<file path="config.mk">
export PLATFORM = asap7
export DESIGN_NAME = multicycle_control_fsm_flat
export DESIGN_NICKNAME = d
export VERILOG_FILES = /design/src/rtl/multicycle_control_fsm_if.sv /design/src/rtl/multicycle_control_fsm.sv /design/src/flat_wrapper.sv
export SDC_FILE = /design/constraint.sdc
export NUM_CORES = 1
export LEC_CHECK = 0
export ABC_AREA = 1
export BUFFER_PORTS_ARGS = -buffer_cell BUFx3_ASAP7_75t_R
export CAP_MARGIN = 5
export CORE_AREA = 1 1 7.2 7.4
export CORNER = TC
export CTS_CLUSTER_SIZE = 24
export DETAILED_ROUTE_END_ITERATION = 12
export DIE_AREA = 0 0 8.2 8.4
export GPL_TIMING_DRIVEN = 0
export MAX_ROUTING_LAYER = M5
export PLACE_DENSITY = 0.57
export SLEW_MARGIN = 20
export SYNTH_ARGS = -nofsm -noshare
export SYNTH_HDL_FRONTEND = slang
export SYNTH_SLANG_ARGS = --single-unit
</file>
<file path="constraint.sdc">
# times in ps, capacitances in fF
create_clock -name clk -period 324 [get_ports clk]
set_clock_uncertainty 5 [all_clocks]
set_input_delay 32.4 -clock clk [delete_from_list [all_inputs] [get_ports clk]]
set_output_delay 32.4 -clock clk [all_outputs]
set_load 10 [all_outputs]
</file>
<file path="src/rtl/multicycle_control_fsm_if.sv">
// ============================================================================
// Module      : multicycle_control_fsm_if
// Description : Control bus between the multicycle MIPS sequencer and its
//               datapath: opcode/ready inputs, mux selects, write strobes and
//               status flags.
// Revision    : 1.0 - initial release
// ============================================================================
`default_nettype none

interface multicycle_control_fsm_if;
    logic [5:0] opcode;
    logic       mem_ready;
    logic       pc_write;
    logic       pc_write_cond;
    logic       i_or_d;
    logic       mem_read;
    logic       mem_write;
    logic       ir_write;
    logic       mem_to_reg;
    logic       reg_dst;
    logic       reg_write;
    logic       alu_src_a;
    logic [1:0] alu_src_b;
    logic [1:0] alu_op;
    logic [1:0] pc_source;
    logic [3:0] state;
    logic       illegal_op;
    logic       bus_error;

    // Sequencer side: consumes opcode/ready, drives every control line.
    modport master (
        input  opcode, mem_ready,
        output pc_write, pc_write_cond, i_or_d, mem_read, mem_write, ir_write,
               mem_to_reg, reg_dst, reg_write, alu_src_a, alu_src_b, alu_op,
               pc_source, state, illegal_op, bus_error
    );

    // Datapath side: supplies opcode/ready, obeys the control lines.
    modport slave (
        output opcode, mem_ready,
        input  pc_write, pc_write_cond, i_or_d, mem_read, mem_write, ir_write,
               mem_to_reg, reg_dst, reg_write, alu_src_a, alu_src_b, alu_op,
               pc_source, state, illegal_op, bus_error
    );
endinterface

`default_nettype wire

</file>
<file path="src/rtl/multicycle_control_fsm.sv">
// ============================================================================
// Module      : multicycle_control_fsm
// Description : Multicycle MIPS sequencing controller. Walks each instruction
//               through fetch/decode/execute/memory/writeback, stalls on
//               mem_ready, aborts memory accesses after MAX_WAIT not-ready
//               cycles and flags unsupported opcodes.
//               Optional feature macro: MC_ADDI_EN (adds addi support).
// Revision    : 1.0 - initial release
// ============================================================================
`default_nettype none

module multicycle_control_fsm #(
    parameter int MAX_WAIT = 16
) (
    input  logic                       clk,
    input  logic                       rst_n,
    multicycle_control_fsm_if.master   bus
);

    localparam int            CW        = $clog2(MAX_WAIT);
    localparam logic [CW-1:0] WAIT_LAST = CW'(MAX_WAIT - 1);
    localparam logic [CW-1:0] WAIT_ONE  = CW'(1);

    localparam logic [5:0] OP_RTYPE = 6'b000000;
    localparam logic [5:0] OP_LW    = 6'b100011;
    localparam logic [5:0] OP_SW    = 6'b101011;
    localparam logic [5:0] OP_BEQ   = 6'b000100;
    localparam logic [5:0] OP_J     = 6'b000010;
`ifdef MC_ADDI_EN
    localparam logic [5:0] OP_ADDI  = 6'b001000;
`endif

    typedef enum logic [3:0] {
        S_FETCH  = 4'd0,
        S_DECODE = 4'd1,
        S_MEMADR = 4'd2,
        S_MEMRD  = 4'd3,
        S_MEMWB  = 4'd4,
        S_MEMWR  = 4'd5,
        S_EXEC   = 4'd6,
        S_ALUWB  = 4'd7,
        S_BRANCH = 4'd8,
        S_JUMP   = 4'd9,
        S_ADDIEX = 4'd10,
        S_ADDIWB = 4'd11
    } state_e;

    state_e          state_q, state_d;
    logic [CW-1:0]   wait_q, wait_d;
    logic            mem_state;
    logic            timeout;

    // State and wait-counter registers with synchronous active-low reset.
    always_ff @(posedge clk) begin
        if (!rst_n) begin
            state_q <= S_FETCH;
            wait_q  <= '0;
        end else begin
            state_q <= state_d;
            wait_q  <= wait_d;
        end
    end

    // Next-state, wait-counter and Moore output decode (FETCH strobes gated by mem_ready).
    always_comb begin
        state_d           = state_q;
        bus.pc_write      = 1'b0;
        bus.pc_write_cond = 1'b0;
        bus.i_or_d        = 1'b0;
        bus.mem_read      = 1'b0;
        bus.mem_write     = 1'b0;
        bus.ir_write      = 1'b0;
        bus.mem_to_reg    = 1'b0;
        bus.reg_dst       = 1'b0;
        bus.reg_write     = 1'b0;
        bus.alu_src_a     = 1'b0;
        bus.alu_src_b     = 2'b00;
        bus.alu_op        = 2'b00;
        bus.pc_source     = 2'b00;
        bus.illegal_op    = 1'b0;
        bus.state         = state_q;

        // Only the three states that wait on memory can time out; reset masks the abort.
        mem_state = (state_q == S_FETCH) || (state_q == S_MEMRD) || (state_q == S_MEMWR);
        timeout   = rst_n && mem_state && !bus.mem_ready && (wait_q == WAIT_LAST);
        bus.bus_error = timeout;

        case (state_q)
            S_FETCH: begin
                bus.mem_read  = 1'b1;
                bus.alu_src_b = 2'b01;
                bus.ir_write  = bus.mem_ready;
                bus.pc_write  = bus.mem_ready;
                if (bus.mem_ready) state_d = S_DECODE;
            end
            S_DECODE: begin
                bus.alu_src_b = 2'b11;
                case (bus.opcode)
                    OP_RTYPE:      state_d = S_EXEC;
                    OP_LW, OP_SW:  state_d = S_MEMADR;
                    OP_BEQ:        state_d = S_BRANCH;
                    OP_J:          state_d = S_JUMP;
`ifdef MC_ADDI_EN
                    OP_ADDI:       state_d = S_ADDIEX;
`endif
                    default: begin
                        state_d        = S_FETCH;
                        bus.illegal_op = rst_n;
                    end
                endcase
            end
            S_MEMADR: begin
                bus.alu_src_a = 1'b1;
                bus.alu_src_b = 2'b10;
                if (bus.opcode == OP_LW)      state_d = S_MEMRD;
                else if (bus.opcode == OP_SW) state_d = S_MEMWR;
                else                          state_d = S_FETCH;
            end
            S_MEMRD: begin
                bus.mem_read = 1'b1;
                bus.i_or_d   = 1'b1;
                if (bus.mem_ready) state_d = S_MEMWB;
            end
            S_MEMWB: begin
                bus.mem_to_reg = 1'b1;
                bus.reg_write  = 1'b1;
                state_d        = S_FETCH;
            end
            S_MEMWR: begin
                bus.mem_write = 1'b1;
                bus.i_or_d    = 1'b1;
                if (bus.mem_ready) state_d = S_FETCH;
            end
            S_EXEC: begin
                bus.alu_src_a = 1'b1;
                bus.alu_op    = 2'b10;
                state_d       = S_ALUWB;
            end
            S_ALUWB: begin
                bus.reg_dst   = 1'b1;
                bus.reg_write = 1'b1;
                state_d       = S_FETCH;
            end
            S_BRANCH: begin
                bus.alu_src_a     = 1'b1;
                bus.alu_op        = 2'b01;
                bus.pc_write_cond = 1'b1;
                bus.pc_source     = 2'b01;
                state_d           = S_FETCH;
            end
            S_JUMP: begin
                bus.pc_write  = 1'b1;
                bus.pc_source = 2'b10;
                state_d       = S_FETCH;
            end
`ifdef MC_ADDI_EN
            S_ADDIEX: begin
                bus.alu_src_a = 1'b1;
                bus.alu_src_b = 2'b10;
                state_d       = S_ADDIWB;
            end
            S_ADDIWB: begin
                bus.reg_write = 1'b1;
                state_d       = S_FETCH;
            end
`endif
            default: begin
                // Unreachable codes: all outputs stay 0, recover to FETCH.
                state_d = S_FETCH;
            end
        endcase

        // Abort overrides the normal transition; a FETCH abort refetches the same PC.
        if (timeout) state_d = S_FETCH;

        // Counter tracks consecutive not-ready cycles within one memory state.
        if ((state_d != state_q) || bus.mem_ready || timeout || !mem_state)
            wait_d = '0;
        else
            wait_d = wait_q + WAIT_ONE;
    end

endmodule

`default_nettype wire
</file>
<file path="src/flat_wrapper.sv">
// flat-port wrapper written by rule: the top's interface ports become plain ports
module multicycle_control_fsm_flat 
#(
    parameter int MAX_WAIT = 16
)
  (clk, rst_n, bus_opcode, bus_mem_ready, bus_pc_write, bus_pc_write_cond, bus_i_or_d, bus_mem_read, bus_mem_write, bus_ir_write, bus_mem_to_reg, bus_reg_dst, bus_reg_write, bus_alu_src_a, bus_alu_src_b, bus_alu_op, bus_pc_source, bus_state, bus_illegal_op, bus_bus_error);
  multicycle_control_fsm_if bus_i ();
  input  logic clk;
  input  logic rst_n;
  input wire logic [$bits(bus_i.opcode)-1:0] bus_opcode;
  input wire logic [$bits(bus_i.mem_ready)-1:0] bus_mem_ready;
  output wire logic [$bits(bus_i.pc_write)-1:0] bus_pc_write;
  output wire logic [$bits(bus_i.pc_write_cond)-1:0] bus_pc_write_cond;
  output wire logic [$bits(bus_i.i_or_d)-1:0] bus_i_or_d;
  output wire logic [$bits(bus_i.mem_read)-1:0] bus_mem_read;
  output wire logic [$bits(bus_i.mem_write)-1:0] bus_mem_write;
  output wire logic [$bits(bus_i.ir_write)-1:0] bus_ir_write;
  output wire logic [$bits(bus_i.mem_to_reg)-1:0] bus_mem_to_reg;
  output wire logic [$bits(bus_i.reg_dst)-1:0] bus_reg_dst;
  output wire logic [$bits(bus_i.reg_write)-1:0] bus_reg_write;
  output wire logic [$bits(bus_i.alu_src_a)-1:0] bus_alu_src_a;
  output wire logic [$bits(bus_i.alu_src_b)-1:0] bus_alu_src_b;
  output wire logic [$bits(bus_i.alu_op)-1:0] bus_alu_op;
  output wire logic [$bits(bus_i.pc_source)-1:0] bus_pc_source;
  output wire logic [$bits(bus_i.state)-1:0] bus_state;
  output wire logic [$bits(bus_i.illegal_op)-1:0] bus_illegal_op;
  output wire logic [$bits(bus_i.bus_error)-1:0] bus_bus_error;
  assign bus_i.opcode = bus_opcode;
  assign bus_i.mem_ready = bus_mem_ready;
  assign bus_pc_write = bus_i.pc_write;
  assign bus_pc_write_cond = bus_i.pc_write_cond;
  assign bus_i_or_d = bus_i.i_or_d;
  assign bus_mem_read = bus_i.mem_read;
  assign bus_mem_write = bus_i.mem_write;
  assign bus_ir_write = bus_i.ir_write;
  assign bus_mem_to_reg = bus_i.mem_to_reg;
  assign bus_reg_dst = bus_i.reg_dst;
  assign bus_reg_write = bus_i.reg_write;
  assign bus_alu_src_a = bus_i.alu_src_a;
  assign bus_alu_src_b = bus_i.alu_src_b;
  assign bus_alu_op = bus_i.alu_op;
  assign bus_pc_source = bus_i.pc_source;
  assign bus_state = bus_i.state;
  assign bus_illegal_op = bus_i.illegal_op;
  assign bus_bus_error = bus_i.bus_error;
  multicycle_control_fsm #(.MAX_WAIT(MAX_WAIT)) u_core (.clk(clk), .rst_n(rst_n), .bus(bus_i));
endmodule
</file>
# [Word level (Yosys, flattened, before mapping)]
# Index checks and enable logic that the tools add are counted.
[word_totals] regBits=8 latchBits=0 ramBits=0 mem_bits_ro=0 inputBits=9 elab_cells=61 n_memories=0
[classes] add_sub_neg=1 n_mul=0 n_div=0 magnitude_cmp=0 n_eq_ne=15 n_shift=0 mux=23 n_bitwise=1 n_reduce_logical=19
[op_table] operator="4-bit one-hot mux with 6 select lines" n=1
[op_table] operator="4-bit 2-to-1 mux" n=5
[op_table] operator="4-bit by 3-bit == test with 1-bit output, second input constant" n=4
[op_table] operator="4-bit one-hot mux with 4 select lines" n=1
[op_table] operator="4-bit == test, second input constant" n=3
[op_table] operator="6-bit == test, second input constant" n=2
[op_table] operator="1-bit 2-to-1 mux" n=11
[op_table] operator="2-bit OR reduction" n=5
[op_table] operator="4-bit by 2-bit == test with 1-bit output, second input constant" n=2
[op_table] operator="2-bit one-hot mux with 2 select lines" n=2
[op_table] operator="6-bit by 2-bit == test with 1-bit output, second input constant" n=1
[op_table] operator="6-bit by 3-bit == test with 1-bit output, second input constant" n=1
[op_table] operator="6-bit zero test" n=1
[op_table] operator="2-bit one-hot mux with 3 select lines" n=1
[op_table] operator="1-bit logical OR" n=5
[op_table] operator="5-bit OR reduction" n=1
[op_table] operator="4-bit by 1-bit adder with 4-bit output, second input constant" n=1
[op_table] operator="4-bit by 1-bit == test with 1-bit output, second input constant" n=1
[op_table] operator="4-bit zero test" n=1
[op_table] operator="4-bit != test" n=1
[op_table] operator="1-bit logical AND" n=3
[op_table] operator="3-bit 2-to-1 mux" n=1
[op_table] operator="3-bit OR reduction" n=1
[op_table] operator="1-bit zero test" n=2
[op_table] operator="other kinds (2)" n=2

# [Longest topological paths before layout]
# Gate-level depths: netlist (run 1).
[logic_depth] depth_word=12 depth_mapped=7

# [Worst setup path after synthesis (run 1)]
# OpenSTA, ideal clock, no wires.
[synth_timing] path_kind="register -> output" from="reg u_core.state_q[0] (netlist: u_core.bus.state[0])" to="out bus_bus_error" arrival_time_ps=271.3 slack_ps=15.3 stages_incl_launch_ff=7 path_buffers=1 path_cell_list="DFFHQNx1 > INVx3 > NAND2x2 > NOR2x2 > OR2x2 > BUFx6f > OA211x2"
[synth_via] elab_chain_len=6 word_cells_on_any_way=8
[synth_rtl] element="start, declared" line_no="multicycle_control_fsm.sv:48" source="state_e state_q, state_d;"
[synth_rtl] element="start signal, assigned" line_no="multicycle_control_fsm.sv:59" source="state_q <= state_d;"
[synth_rtl] element="4-bit by 2-bit == test with 1-bit output or 4-bit zero test (tied branches)" line_no="multicycle_control_fsm.sv:84" source="mem_state = (state_q == S_FETCH) || (state_q == S_MEMRD) || (state_q == S_MEMWR);"
[synth_rtl] element="1-bit logical OR" line_no="multicycle_control_fsm.sv:84"
[synth_rtl] element="1-bit logical OR *" line_no="multicycle_control_fsm.sv:84"
[synth_rtl] element="1-bit logical AND * (3 in series)" line_no="multicycle_control_fsm.sv:85" source="timeout = rst_n && mem_state && !bus.mem_ready && (wait_q == WAIT_LAST);"
[synth_rtl] element="end, declared" line_no="flat_wrapper.sv:27" source="output wire logic [$bits(bus_i.bus_error)-1:0] bus_bus_error;"
# Mark *: on every way between the ends. The rest lies on a longest branch, timed or not.

# [Final worst setup path (run 1)]
[layout_timing] from="reg u_core.state_q[3] (netlist: u_core.bus.state[3])" to="out bus_bus_error"
# Same word-level chain as after synthesis.

==> results of run 1 <==
stage by stage:
stage | setup slack, ps | power (W) | cell area, µm² | hold slack [ps]
final | 8.02 | 0.0000815 | 15.6 | 14.3
after global routing | 0.774 | 0.0000837 | 15.6 | 15.4
after CTS | 2.98 | 0.0000812 | 15.3 | 14.3
after detailed placement | 24.3 | 0.0000626 | 15.0 | 55.2
after global placement | 24.1 | 0.0000625 | 15.0 | 54.8
after floorplan | 15.3 | 0.0000544 | 11.0 | 32.7
area by class of cell:
class	instances	area (µm²)
sequential	8	2.36
clock buffer	3	0.219
buffer	3	0.292
fill	228	22.6
multi-input combinational	73	7.60
tap	46	1.34
inverter	17	0.831
timing repair buffer	34	2.97
Yosys cell counts (all sizes together), types with 2 or more instances:
cell	instances
OR2	3
AND3	4
INV	17
AO21	3
BUF	3
NAND2	12
DFFHQN	8
AND2	8
OA21	2
AOI21	4
OAI21	7
NOR2	22
NOR3	3
sequential cells by signal, indices dropped and copies added, names as in the netlist:
name,flops
u_core.bus.state,4
u_core.wait_q,4
worst max path at each step:
stage | slack (ps) | depth (start not counted) | start | end
2_1_floorplan | 15 | 6 | u_core.bus.state[0] | bus_bus_error
3_3_place_gp | 24 | 6 | u_core.bus.state[3] | bus_bus_error
3_5_place_dp | 24 | 6 | u_core.bus.state[3] | bus_bus_error
4_1_cts | 3 | 6 | u_core.bus.state[3] | bus_bus_error
5_1_grt | 0.8 | 6 | u_core.bus.state[3] | bus_bus_error
6_report | 8 | 6 | u_core.bus.state[3] | bus_bus_error
cells by family (layout without fill, tap and decap cells):
group,count (synthesis),count (layout)
buffers and inverters,20,57
AOI/OAI and AO/OA,18,18
xor gates and xnor gates,2,2
and+or+nand+nor,53,53
DFF,8,8
layout by cell type, fill, tap and decap left out:
| cell type | Yosys | layout |
|---|---|---|
| NAND3x1_ASAP7_75t_R | 1 | 1 |
| BUFx6f_ASAP7_75t_R | 1 | 1 |
| DFFHQNx1_ASAP7_75t_R | 8 | 6 |
| INVx1_ASAP7_75t_R | 14 | 14 |
| OR2x2_ASAP7_75t_R | 3 | 3 |
| NAND2x1_ASAP7_75t_R | 9 | 8 |
| AND2x2_ASAP7_75t_R | 8 | 8 |
| OA211x2_ASAP7_75t_R | 1 | 1 |
| AO22x1_ASAP7_75t_R | 1 | 1 |
| BUFx2_ASAP7_75t_R | 2 | 5 |
| NAND2x2_ASAP7_75t_R | 3 | 4 |
| INVx3_ASAP7_75t_R | 3 | 3 |
| OA21x2_ASAP7_75t_R | 2 | 2 |
| NOR3x1_ASAP7_75t_R | 3 | 3 |
| OAI21x1_ASAP7_75t_R | 7 | 7 |
| NOR2x2_ASAP7_75t_R | 2 | 2 |
| BUFx3_ASAP7_75t_R | 0 | 34 |
| XOR2x2_ASAP7_75t_R | 1 | 1 |
| AO21x1_ASAP7_75t_R | 3 | 3 |
| AND3x1_ASAP7_75t_R | 4 | 4 |
| XNOR2x2_ASAP7_75t_R | 1 | 1 |
| NOR2x1_ASAP7_75t_R | 20 | 20 |
| DFFHQNx2_ASAP7_75t_R | 0 | 2 |
| AOI21x1_ASAP7_75t_R | 4 | 4 |
worst register-to-register path, stage delays in order (launching register included):
cell and delay (ps):
DFFHQNx2_ASAP7_75t_R 76, NAND2x2_ASAP7_75t_R 35, NOR2x2_ASAP7_75t_R 23, OR2x2_ASAP7_75t_R 29
BUFx6f_ASAP7_75t_R 17, OAI21x1_ASAP7_75t_R 28, NOR3x1_ASAP7_75t_R 20
where the power goes:
group	switching (W)	internal (W)
logic	0.0000201	0.0000111
clock network	0.00000941	0.00000946
registers	0.00000103	0.0000303
total	0.0000306	0.0000509
metal layers:
layer	routed length, µm	vias up	part of all wire	GRT usage
M1	-	385	-	-
M2	99	402	0.46	0.0850
M3	89	36	0.42	0.0764
M4	17	8	0.080	0.0144
M5	7	0	0.033	0.0155
M6	0	0	0	-
M7	0	-	0	-
what timing repair did:
action / in CTS / in global routing
setup buffers: 0 / 4
pin swaps: 0 / 1
gates resized for setup: 3 / 0
endpoints found under the setup margin: 1 / 1
==> impl_metrics.json, run 1 <==
{
  "synth_seq_cells": 8,
  "cts_tree": "done",
  "synthSimpleGateAreaFrac": 0.475,
  "hold_path_class": "in2reg",
  "main_combinational_cell_family_by_area_after_synthesis": "simple AND/OR/NAND/NOR gates",
  "setup.worst_path.class": "reg2out",
  "cp.buffers_inverters": 2,
  "core_area_um2": 38.2,
  "detail_route.iter0.violations": 2,
  "syn_inst": 101,
  "globalRouteTotalUtil": 0.0511,
  "post_synthesis_share_of_cell_area_spent_on_xor_and_xnor_gates": 0.0292,
  "die_y_um": 8.40,
  "yosys.area_share.adder": 0,
  "yosysWarnings": 1,
  "global_route.overflow_total": 0,
  "power_density_nw_per_um2": 5220,
  "cts.sink_count": 8,
  "synth_fp_nets": 110,
  "synthDistinctLibCells": 22,
  "area_fraction_in_compound_gates_after_synthesis": 0.182,
  "run_status": "complete, no violations",
  "final_cells": 184,
  "clk_transition_reported_paths_ps": 14,
  "final.setup.tns_ps": 0,
  "rr_worst_depth": 6,
  "place.detailed.hpwl_um": 192,
  "via_count": 831,
  "worstSetupEndpointType": "output pin",
  "grt_pass1_wl_um": 349,
  "count_of_antenna_violating_nets_left_after_detailed_routing": 0,
  "design.final.nets": 149,
  "setup_violating_endpoint_count_in_the_final_report": 0,
  "io_pins": 31,
  "critical_path_peak_fanout": 5,
  "synthesis.area_um2": 11.0,
  "area_grow_syn2layout_pct": 42.0,
  "routed_via_count_divided_by_cell_count": 4.52,
  "vias_in_the_first_global_route": 848,
  "cts-hold-fix-buffers": 0,
  "place.gp.congestion": 0.515,
  "initial_util": 0.288,
  "worst_margin_pin_slew_ps": 60.0,
  "wirelength_um": 213,
  "instance_count_along_the_most_critical_hold_path": 3,
  "synth_flop_cell": "DFFHQNx1_ASAP7_75t_R",
  "asyncSetResetFlopFracSynth": 0,
  "p_leak_nw": 16.0,
  "final_layout_size_suffix_gt1_frac": 0.486,
  "cts_max_level": 1,
  "ranking_of_synthesized_cells_by_area": "DFFHQNx1_ASAP7_75t_R, NOR2x1_ASAP7_75t_R, OAI21x1_ASAP7_75t_R",
  "worst_skew_pair.late_latency_ps": 37,
  "r2r-start": "u_core.bus.state[3]",
  "dp.cells": 177,
  "grt_start_max_net_pins": 7,
  "diodes": 0,
  "fin_util": 0.408,
  "chipWidth_um": 8.20,
  "final_period_util": 0.975,
  "num_rows": 23,
  "timing.max_cap.violations": 0,
  "drtPass1Iterations": 2,
  "numCtsBuffers": 3,
  "post-synth-top-area-cell": "DFFHQNx1_ASAP7_75t_R",
  "route.detailed.wl_per_inst_um": 1.16,
  "start_kind": "register",
  "synthesis.area_per_instance_um2": 0.109,
  "timing_max_transition_violations_final": 0,
  "rr_endpoint": "u_core.wait_q[0]",
  "cp_cell_sequence": "NAND2x2, NOR2x2, OR2x2, BUFx6f, OA211x2, BUFx3",
  "cts_root_buffer": "BUFx2_ASAP7_75t_R",
  "rsz_0062_raised_after_global_routing": "false",
  "critPathArrivalTime_ps": 279,
  "max_clock_freq_mhz": 3160,
  "whs_endpoint": "u_core.bus.state[2]",
  "setup.reg_to_reg.worst_slack_ps": 84,
  "slew-limit-headroom": 0.813,
  "critical_path.top_delay_family": "simple AND/OR/NAND/NOR gates",
  "post-route-min-period_ps": 316,
  "worst_hold_startpoint": "rst_n",
  "synth_sequential_area_ratio": 0.212,
  "port_buffer_count": 30,
  "die_area_um2": 68.9,
  "worstPathRequired_ps": 287,
  "ctsLongestPathBuffers": 2,
  "critical-path-slowest-cell": "DFFHQNx2_ASAP7_75t_R",
  "worst_path_largest_cell_delay_ps": 76,
  "hold_viol": 0,
  "vdd.ir_drop.worst_uv": 947,
  "post-route-drc-count": 0,
  "yosysTopAreaCellShare": 0.212
}
No activity file was read; power rests on OpenSTA's default activity.
==> run 2, diff against run 1 <==
--- a/config.mk
+++ b/config.mk
@@ -16,7 +16,7 @@
 export GPL_TIMING_DRIVEN = 0
 export MAX_ROUTING_LAYER = M5
 export PLACE_DENSITY = 0.57
-export SLEW_MARGIN = 20
+export SLEW_MARGIN = 30
 export SYNTH_ARGS = -nofsm -noshare
 export SYNTH_HDL_FRONTEND = slang
 export SYNTH_SLANG_ARGS = --single-unit
==> constraint.sdc (replaced) <==
# times in ps, capacitances in fF
create_clock -name clk -period 390 [get_ports clk]
set_clock_uncertainty 5 [all_clocks]
set_input_delay 39 -clock clk [delete_from_list [all_inputs] [get_ports clk]]
set_output_delay 39 -clock clk [all_outputs]
set_load 1 [all_outputs]
==> impl_metrics.json, run 2 (synthesized netlist as in run 1, its figures left out) <==
{
  "run_status": "complete, no violations",
  "route.detailed.wl_per_inst_um": 1.16,
  "timing.max_cap.violations": 0,
  "cts_max_level": 1,
  "post-cts-setup-buffer-count": 0,
  "power_density_nw_per_um2": 3910,
  "layout.cell_area.non_filler_um2": 15.2,
  "dpl_cell_area_um2": 15.0,
  "multi_input_comb_area_um2": 7.54,
  "routed_via_count_divided_by_cell_count": 4.48,
  "cts_tree": "done",
  "detail_route.iter0.violations": 2,
  "grt_start_max_net_pins": 7,
  "vdd.ir_drop.worst_uv": 741,
  "design.final.nets": 145,
  "max_clock_freq_mhz": 3000,
  "preCtsSetupSlack_ps": 95.4,
  "route.layer.m2.wl_um": 99,
  "clk_transition_reported_paths_ps": 14,
  "layout_commonest_cell": "BUFx3_ASAP7_75t_R",
  "globalRouteTotalUtil": 0.0511,
  "io_pins": 31,
  "start_kind": "register",
  "hold_viol": 0,
  "num-fill-cells": 225,
  "ctsLongestPathBuffers": 2,
  "die_y_um": 8.40,
  "critPathArrivalTime_ps": 289,
  "worst_margin_pin_slew_ps": 65.6,
  "slew-limit-headroom": 0.795,
  "place.detailed.hpwl_um": 192,
  "count_of_antenna_violating_nets_left_after_detailed_routing": 0,
  "port_buffer_count": 30,
  "final_cells": 180,
  "final_layout_size_suffix_gt1_frac": 0.448,
  "worst_path_largest_cell_delay_ps": 73,
  "cts.sink_count": 8,
  "area_grow_syn2layout_pct": 38.1,
  "hold_path_class": "in2reg",
  "num_rows": 23,
  "chipWidth_um": 8.20,
  "place.gp.congestion": 0.515,
  "cp_cell_sequence": "NAND2x1, NOR2x2, OR2x2, BUFx6f, OA211x2, BUFx3",
  "final_period_util": 0.855,
  "worstSetupEndpointType": "output pin",
  "post-route-drc-count": 0,
  "global_route.overflow_total": 0,
  "dp.cells": 177,
  "vias_in_the_first_global_route": 851,
  "area.sequential_um2": 2.33,
  "setup_ws_ps": 56.5,
  "worst_skew_pair.late_latency_ps": 37,
  "core_area_um2": 38.2,
  "critical-path-slowest-cell": "DFFHQNx1_ASAP7_75t_R",
  "setup.worst_path.class": "reg2out",
  "worstPathRequired_ps": 346,
  "route.m3.wl_um": 85,
  "numCtsBuffers": 3,
  "die_area_um2": 68.9,
  "critical_path_peak_fanout": 5,
  "cts_root_buffer": "BUFx2_ASAP7_75t_R",
  "wirelength_um": 208,
  "routed-wl-m4_um": 17,
  "initial_util": 0.288,
  "grt_pass1_wl_um": 349,
  "p_leak_nw": 15.2,
  "post-route-min-period_ps": 333,
  "commonest_cells_after_routing_fill_and_taps_aside": "BUFx3_ASAP7_75t_R, NOR2x1_ASAP7_75t_R, INVx1_ASAP7_75t_R",
  "rsz_0062_raised_after_global_routing": "false",
  "cts_resized": 0,
  "diodes": 0,
  "via_count": 807,
  "final.setup.tns_ps": 0,
  "setup_violating_endpoint_count_in_the_final_report": 0,
  "cts-hold-fix-buffers": 0,
  "timing_max_transition_violations_final": 0,
  "drtPass1Iterations": 2,
  "fin_util": 0.397,
  "routed.top_layer": "M5"
}
## run 2: final cells by class
class	instances	share of cell area
Clock buffer	3	0.0144
Inverter	17	0.0548
Tap cell	46	0.0884
Buffer	3	0.0192
Sequential cell	8	0.154
Multi-Input combinational cell	73	0.497
Timing Repair Buffer	30	0.173
## run 2: final timing paths
kind                              end  cells past startpoint  slack [ps]                 from
setup / recovery        bus_bus_error                      6          57  u_core.bus.state[3]
hold / removal    u_core.bus.state[2]                      3          21                rst_n
setup reg to reg     u_core.wait_q[0]                      6         127  u_core.bus.state[3]
hold reg to reg      u_core.wait_q[3]                      3          66     u_core.wait_q[3]
## run 2: layer usage
metal / global-route usage / vias up
M7: - / -
M6: - / 0
M5: 0.0155 / 0
M4: 0.0144 / 8
M3: 0.0764 / 34
M2: 0.0850 / 388
M1: - / 377
## run 2: through the flow
step           power [W]  hold slack (ps)
2_1_floorplan  0.0000379             39.3
3_3_place_gp   0.0000445             61.4
3_5_place_dp   0.0000446             61.8
4_1_cts        0.0000599             20.9
5_1_grt        0.0000611             22.0
6_report       0.0000593             20.6
## run 2: critical path: cells and delay by family, from the launching register on
kind	cells	cell delay, ps
AOI/OAI and AO/OA	1	30
buffers and inverters	2	36
DFF	1	73
and+or+nand+nor	3	112
## run 2: power breakdown
part / total, W / switching (W) / leakage, nW / internal (W)
clock network: 0.0000157 / 0.00000782 / 0.205 / 0.00000786
registers: 0.0000260 / 0.000000857 / 1.77 / 0.0000252
logic: 0.0000176 / 0.00000920 / 13.2 / 0.00000835
==> run 3, diff against run 2 <==
--- a/config.mk
+++ b/config.mk
@@ -8,14 +8,14 @@
 export ABC_AREA = 1
 export BUFFER_PORTS_ARGS = -buffer_cell BUFx3_ASAP7_75t_R
 export CAP_MARGIN = 5
-export CORE_AREA = 1 1 7.2 7.4
+export CORE_AREA = 1 1 6.1 6.3
 export CORNER = TC
 export CTS_CLUSTER_SIZE = 24
 export DETAILED_ROUTE_END_ITERATION = 12
-export DIE_AREA = 0 0 8.2 8.4
+export DIE_AREA = 0 0 7.1 7.3
 export GPL_TIMING_DRIVEN = 0
 export MAX_ROUTING_LAYER = M5
-export PLACE_DENSITY = 0.57
+export PLACE_DENSITY = 0.75
 export SLEW_MARGIN = 30
 export SYNTH_ARGS = -nofsm -noshare
 export SYNTH_HDL_FRONTEND = slang
==> impl_metrics.json, run 3 (synthesized netlist as in run 1, its figures left out) <==
{
  "routed-wl-m4_um": 13,
  "worstSetupEndpointType": "output pin",
  "max_clock_freq_mhz": 3000,
  "timing.max_cap.violations": 0,
  "grt_start_max_net_pins": 7,
  "port_buffer_count": 30,
  "ctsLongestPathBuffers": 2,
  "detail_route.iter0.violations": 4,
  "place.gp.congestion": 0.493,
  "worst_skew_pair.late_latency_ps": 37,
  "post-cts-setup-buffer-count": 0,
  "drtPass1Iterations": 2,
  "hold_viol": 0,
  "critPathArrivalTime_ps": 290,
  "final.setup.tns_ps": 0,
  "start_kind": "register",
  "diodes": 0,
  "wirelength_um": 200,
  "timing.hold.ws_ps": 20.6,
  "critical-path-slowest-cell": "DFFHQNx1_ASAP7_75t_R",
  "layout_commonest_cell": "BUFx3_ASAP7_75t_R",
  "place.detailed.hpwl_um": 188,
  "via_count": 853,
  "hold_path_class": "in2reg",
  "power_density_nw_per_um2": 3950,
  "vdd.ir_drop.worst_uv": 1530,
  "vias_in_the_first_global_route": 845,
  "numCtsBuffers": 3,
  "commonest_cells_after_routing_fill_and_taps_aside": "BUFx3_ASAP7_75t_R, NOR2x1_ASAP7_75t_R, INVx1_ASAP7_75t_R",
  "rsz_0062_raised_after_global_routing": "false",
  "grt_pass1_wl_um": 338,
  "post-route-min-period_ps": 334,
  "timing_max_transition_violations_final": 0,
  "worst_margin_pin_slew_ps": 67.2,
  "route.detailed.wl_per_inst_um": 1.16,
  "slew-limit-headroom": 0.790,
  "die_y_um": 7.30,
  "route.m3.wl_um": 91,
  "worst_path_largest_cell_delay_ps": 72,
  "clk_transition_reported_paths_ps": 15,
  "cts_root_buffer": "BUFx2_ASAP7_75t_R",
  "setup.worst_path.class": "reg2out",
  "die_area_um2": 51.8,
  "run_status": "complete, no violations",
  "worstPathRequired_ps": 346,
  "final_layout_size_suffix_gt1_frac": 0.448,
  "cts_resized": 0,
  "cts.sink_count": 8,
  "area_grow_syn2layout_pct": 35.9,
  "chipWidth_um": 7.10,
  "initial_util": 0.427,
  "cts-hold-fix-buffers": 0,
  "post-route-drc-count": 0,
  "route.layer.m2.wl_um": 86,
  "routed_via_count_divided_by_cell_count": 4.96,
  "globalRouteTotalUtil": 0.0671,
  "critical_path_peak_fanout": 5,
  "io_pins": 31,
  "num_rows": 19,
  "design.final.nets": 145,
  "cp_cell_sequence": "NAND2x1, NOR2x2, OR2x2, BUFx6f, OA211x2, BUFx3",
  "core_area_um2": 25.8,
  "cts_max_level": 1,
  "cts_tree": "done",
  "p_leak_nw": 15.2,
  "setup_violating_endpoint_count_in_the_final_report": 0,
  "final_period_util": 0.856,
  "global_route.overflow_total": 0,
  "count_of_antenna_violating_nets_left_after_detailed_routing": 0
}
## run 3: cell counts in the layout (fill, tap and decap cells not counted)
No cell type changed its count.
## run 3: stage by stage
step	total power, W	instances	utilization	worst slack [ps]	area (µm²)
after floorplan	0.0000379	101	-	127	11.0
after global placement	0.0000443	169	0.572	99.3	14.7
after detailed placement	0.0000445	169	0.572	98.1	14.7
after CTS	0.0000596	172	0.580	55.3	14.9
after global routing	0.0000611	172	0.580	45.8	14.9
final	0.0000590	172	0.580	56.3	14.9
## run 3: cell type report
| class | count | area (µm²) |
|---|---|---|
| fillers | 147 | 10.8 |
| plain buffers | 3 | 0.292 |
| well taps | 38 | 1.11 |
| flip-flops and latches | 8 | 2.33 |
| clock buffers | 3 | 0.219 |
| repair buffers | 30 | 2.62 |
| multi-input cells | 73 | 7.54 |
| inverters | 17 | 0.831 |
## run 3: critical path: cells and delay by family, from the launching register on
kind	cells	cell delay (ps)
buffers and inverters	2	36
AND/OR/NAND/NOR	3	112
flip-flops	1	72
AO/OA/AOI/OAI	1	30
## run 3: worst paths after layout
path,start,to,slack [ps],depth (start not counted)
setup / recovery,u_core.bus.state[3],bus_bus_error,56,6
hold / removal,rst_n,u_core.bus.state[2],21,3
setup reg to reg,u_core.bus.state[3],u_core.wait_q[0],124,6
hold reg to reg,u_core.wait_q[3],u_core.wait_q[3],67,3
## run 3: metal layers
layer / part of all wire / track usage
M2: 0.43 / 0.102
M6: 0 / -
M7: 0 / -
M5: 0.045 / 0.0290
M4: 0.065 / 0.0171
M3: 0.46 / 0.103
## run 3: report_power, final
| part | switching [W] | leakage, nW | internal, W |
|---|---|---|---|
| Clock | 0.00000752 | 0.205 | 0.00000784 |
| Combinational | 0.00000922 | 13.2 | 0.00000835 |
| Sequential | 0.000000846 | 1.77 | 0.0000252 |
| Total | 0.0000176 | 15.2 | 0.0000414 |
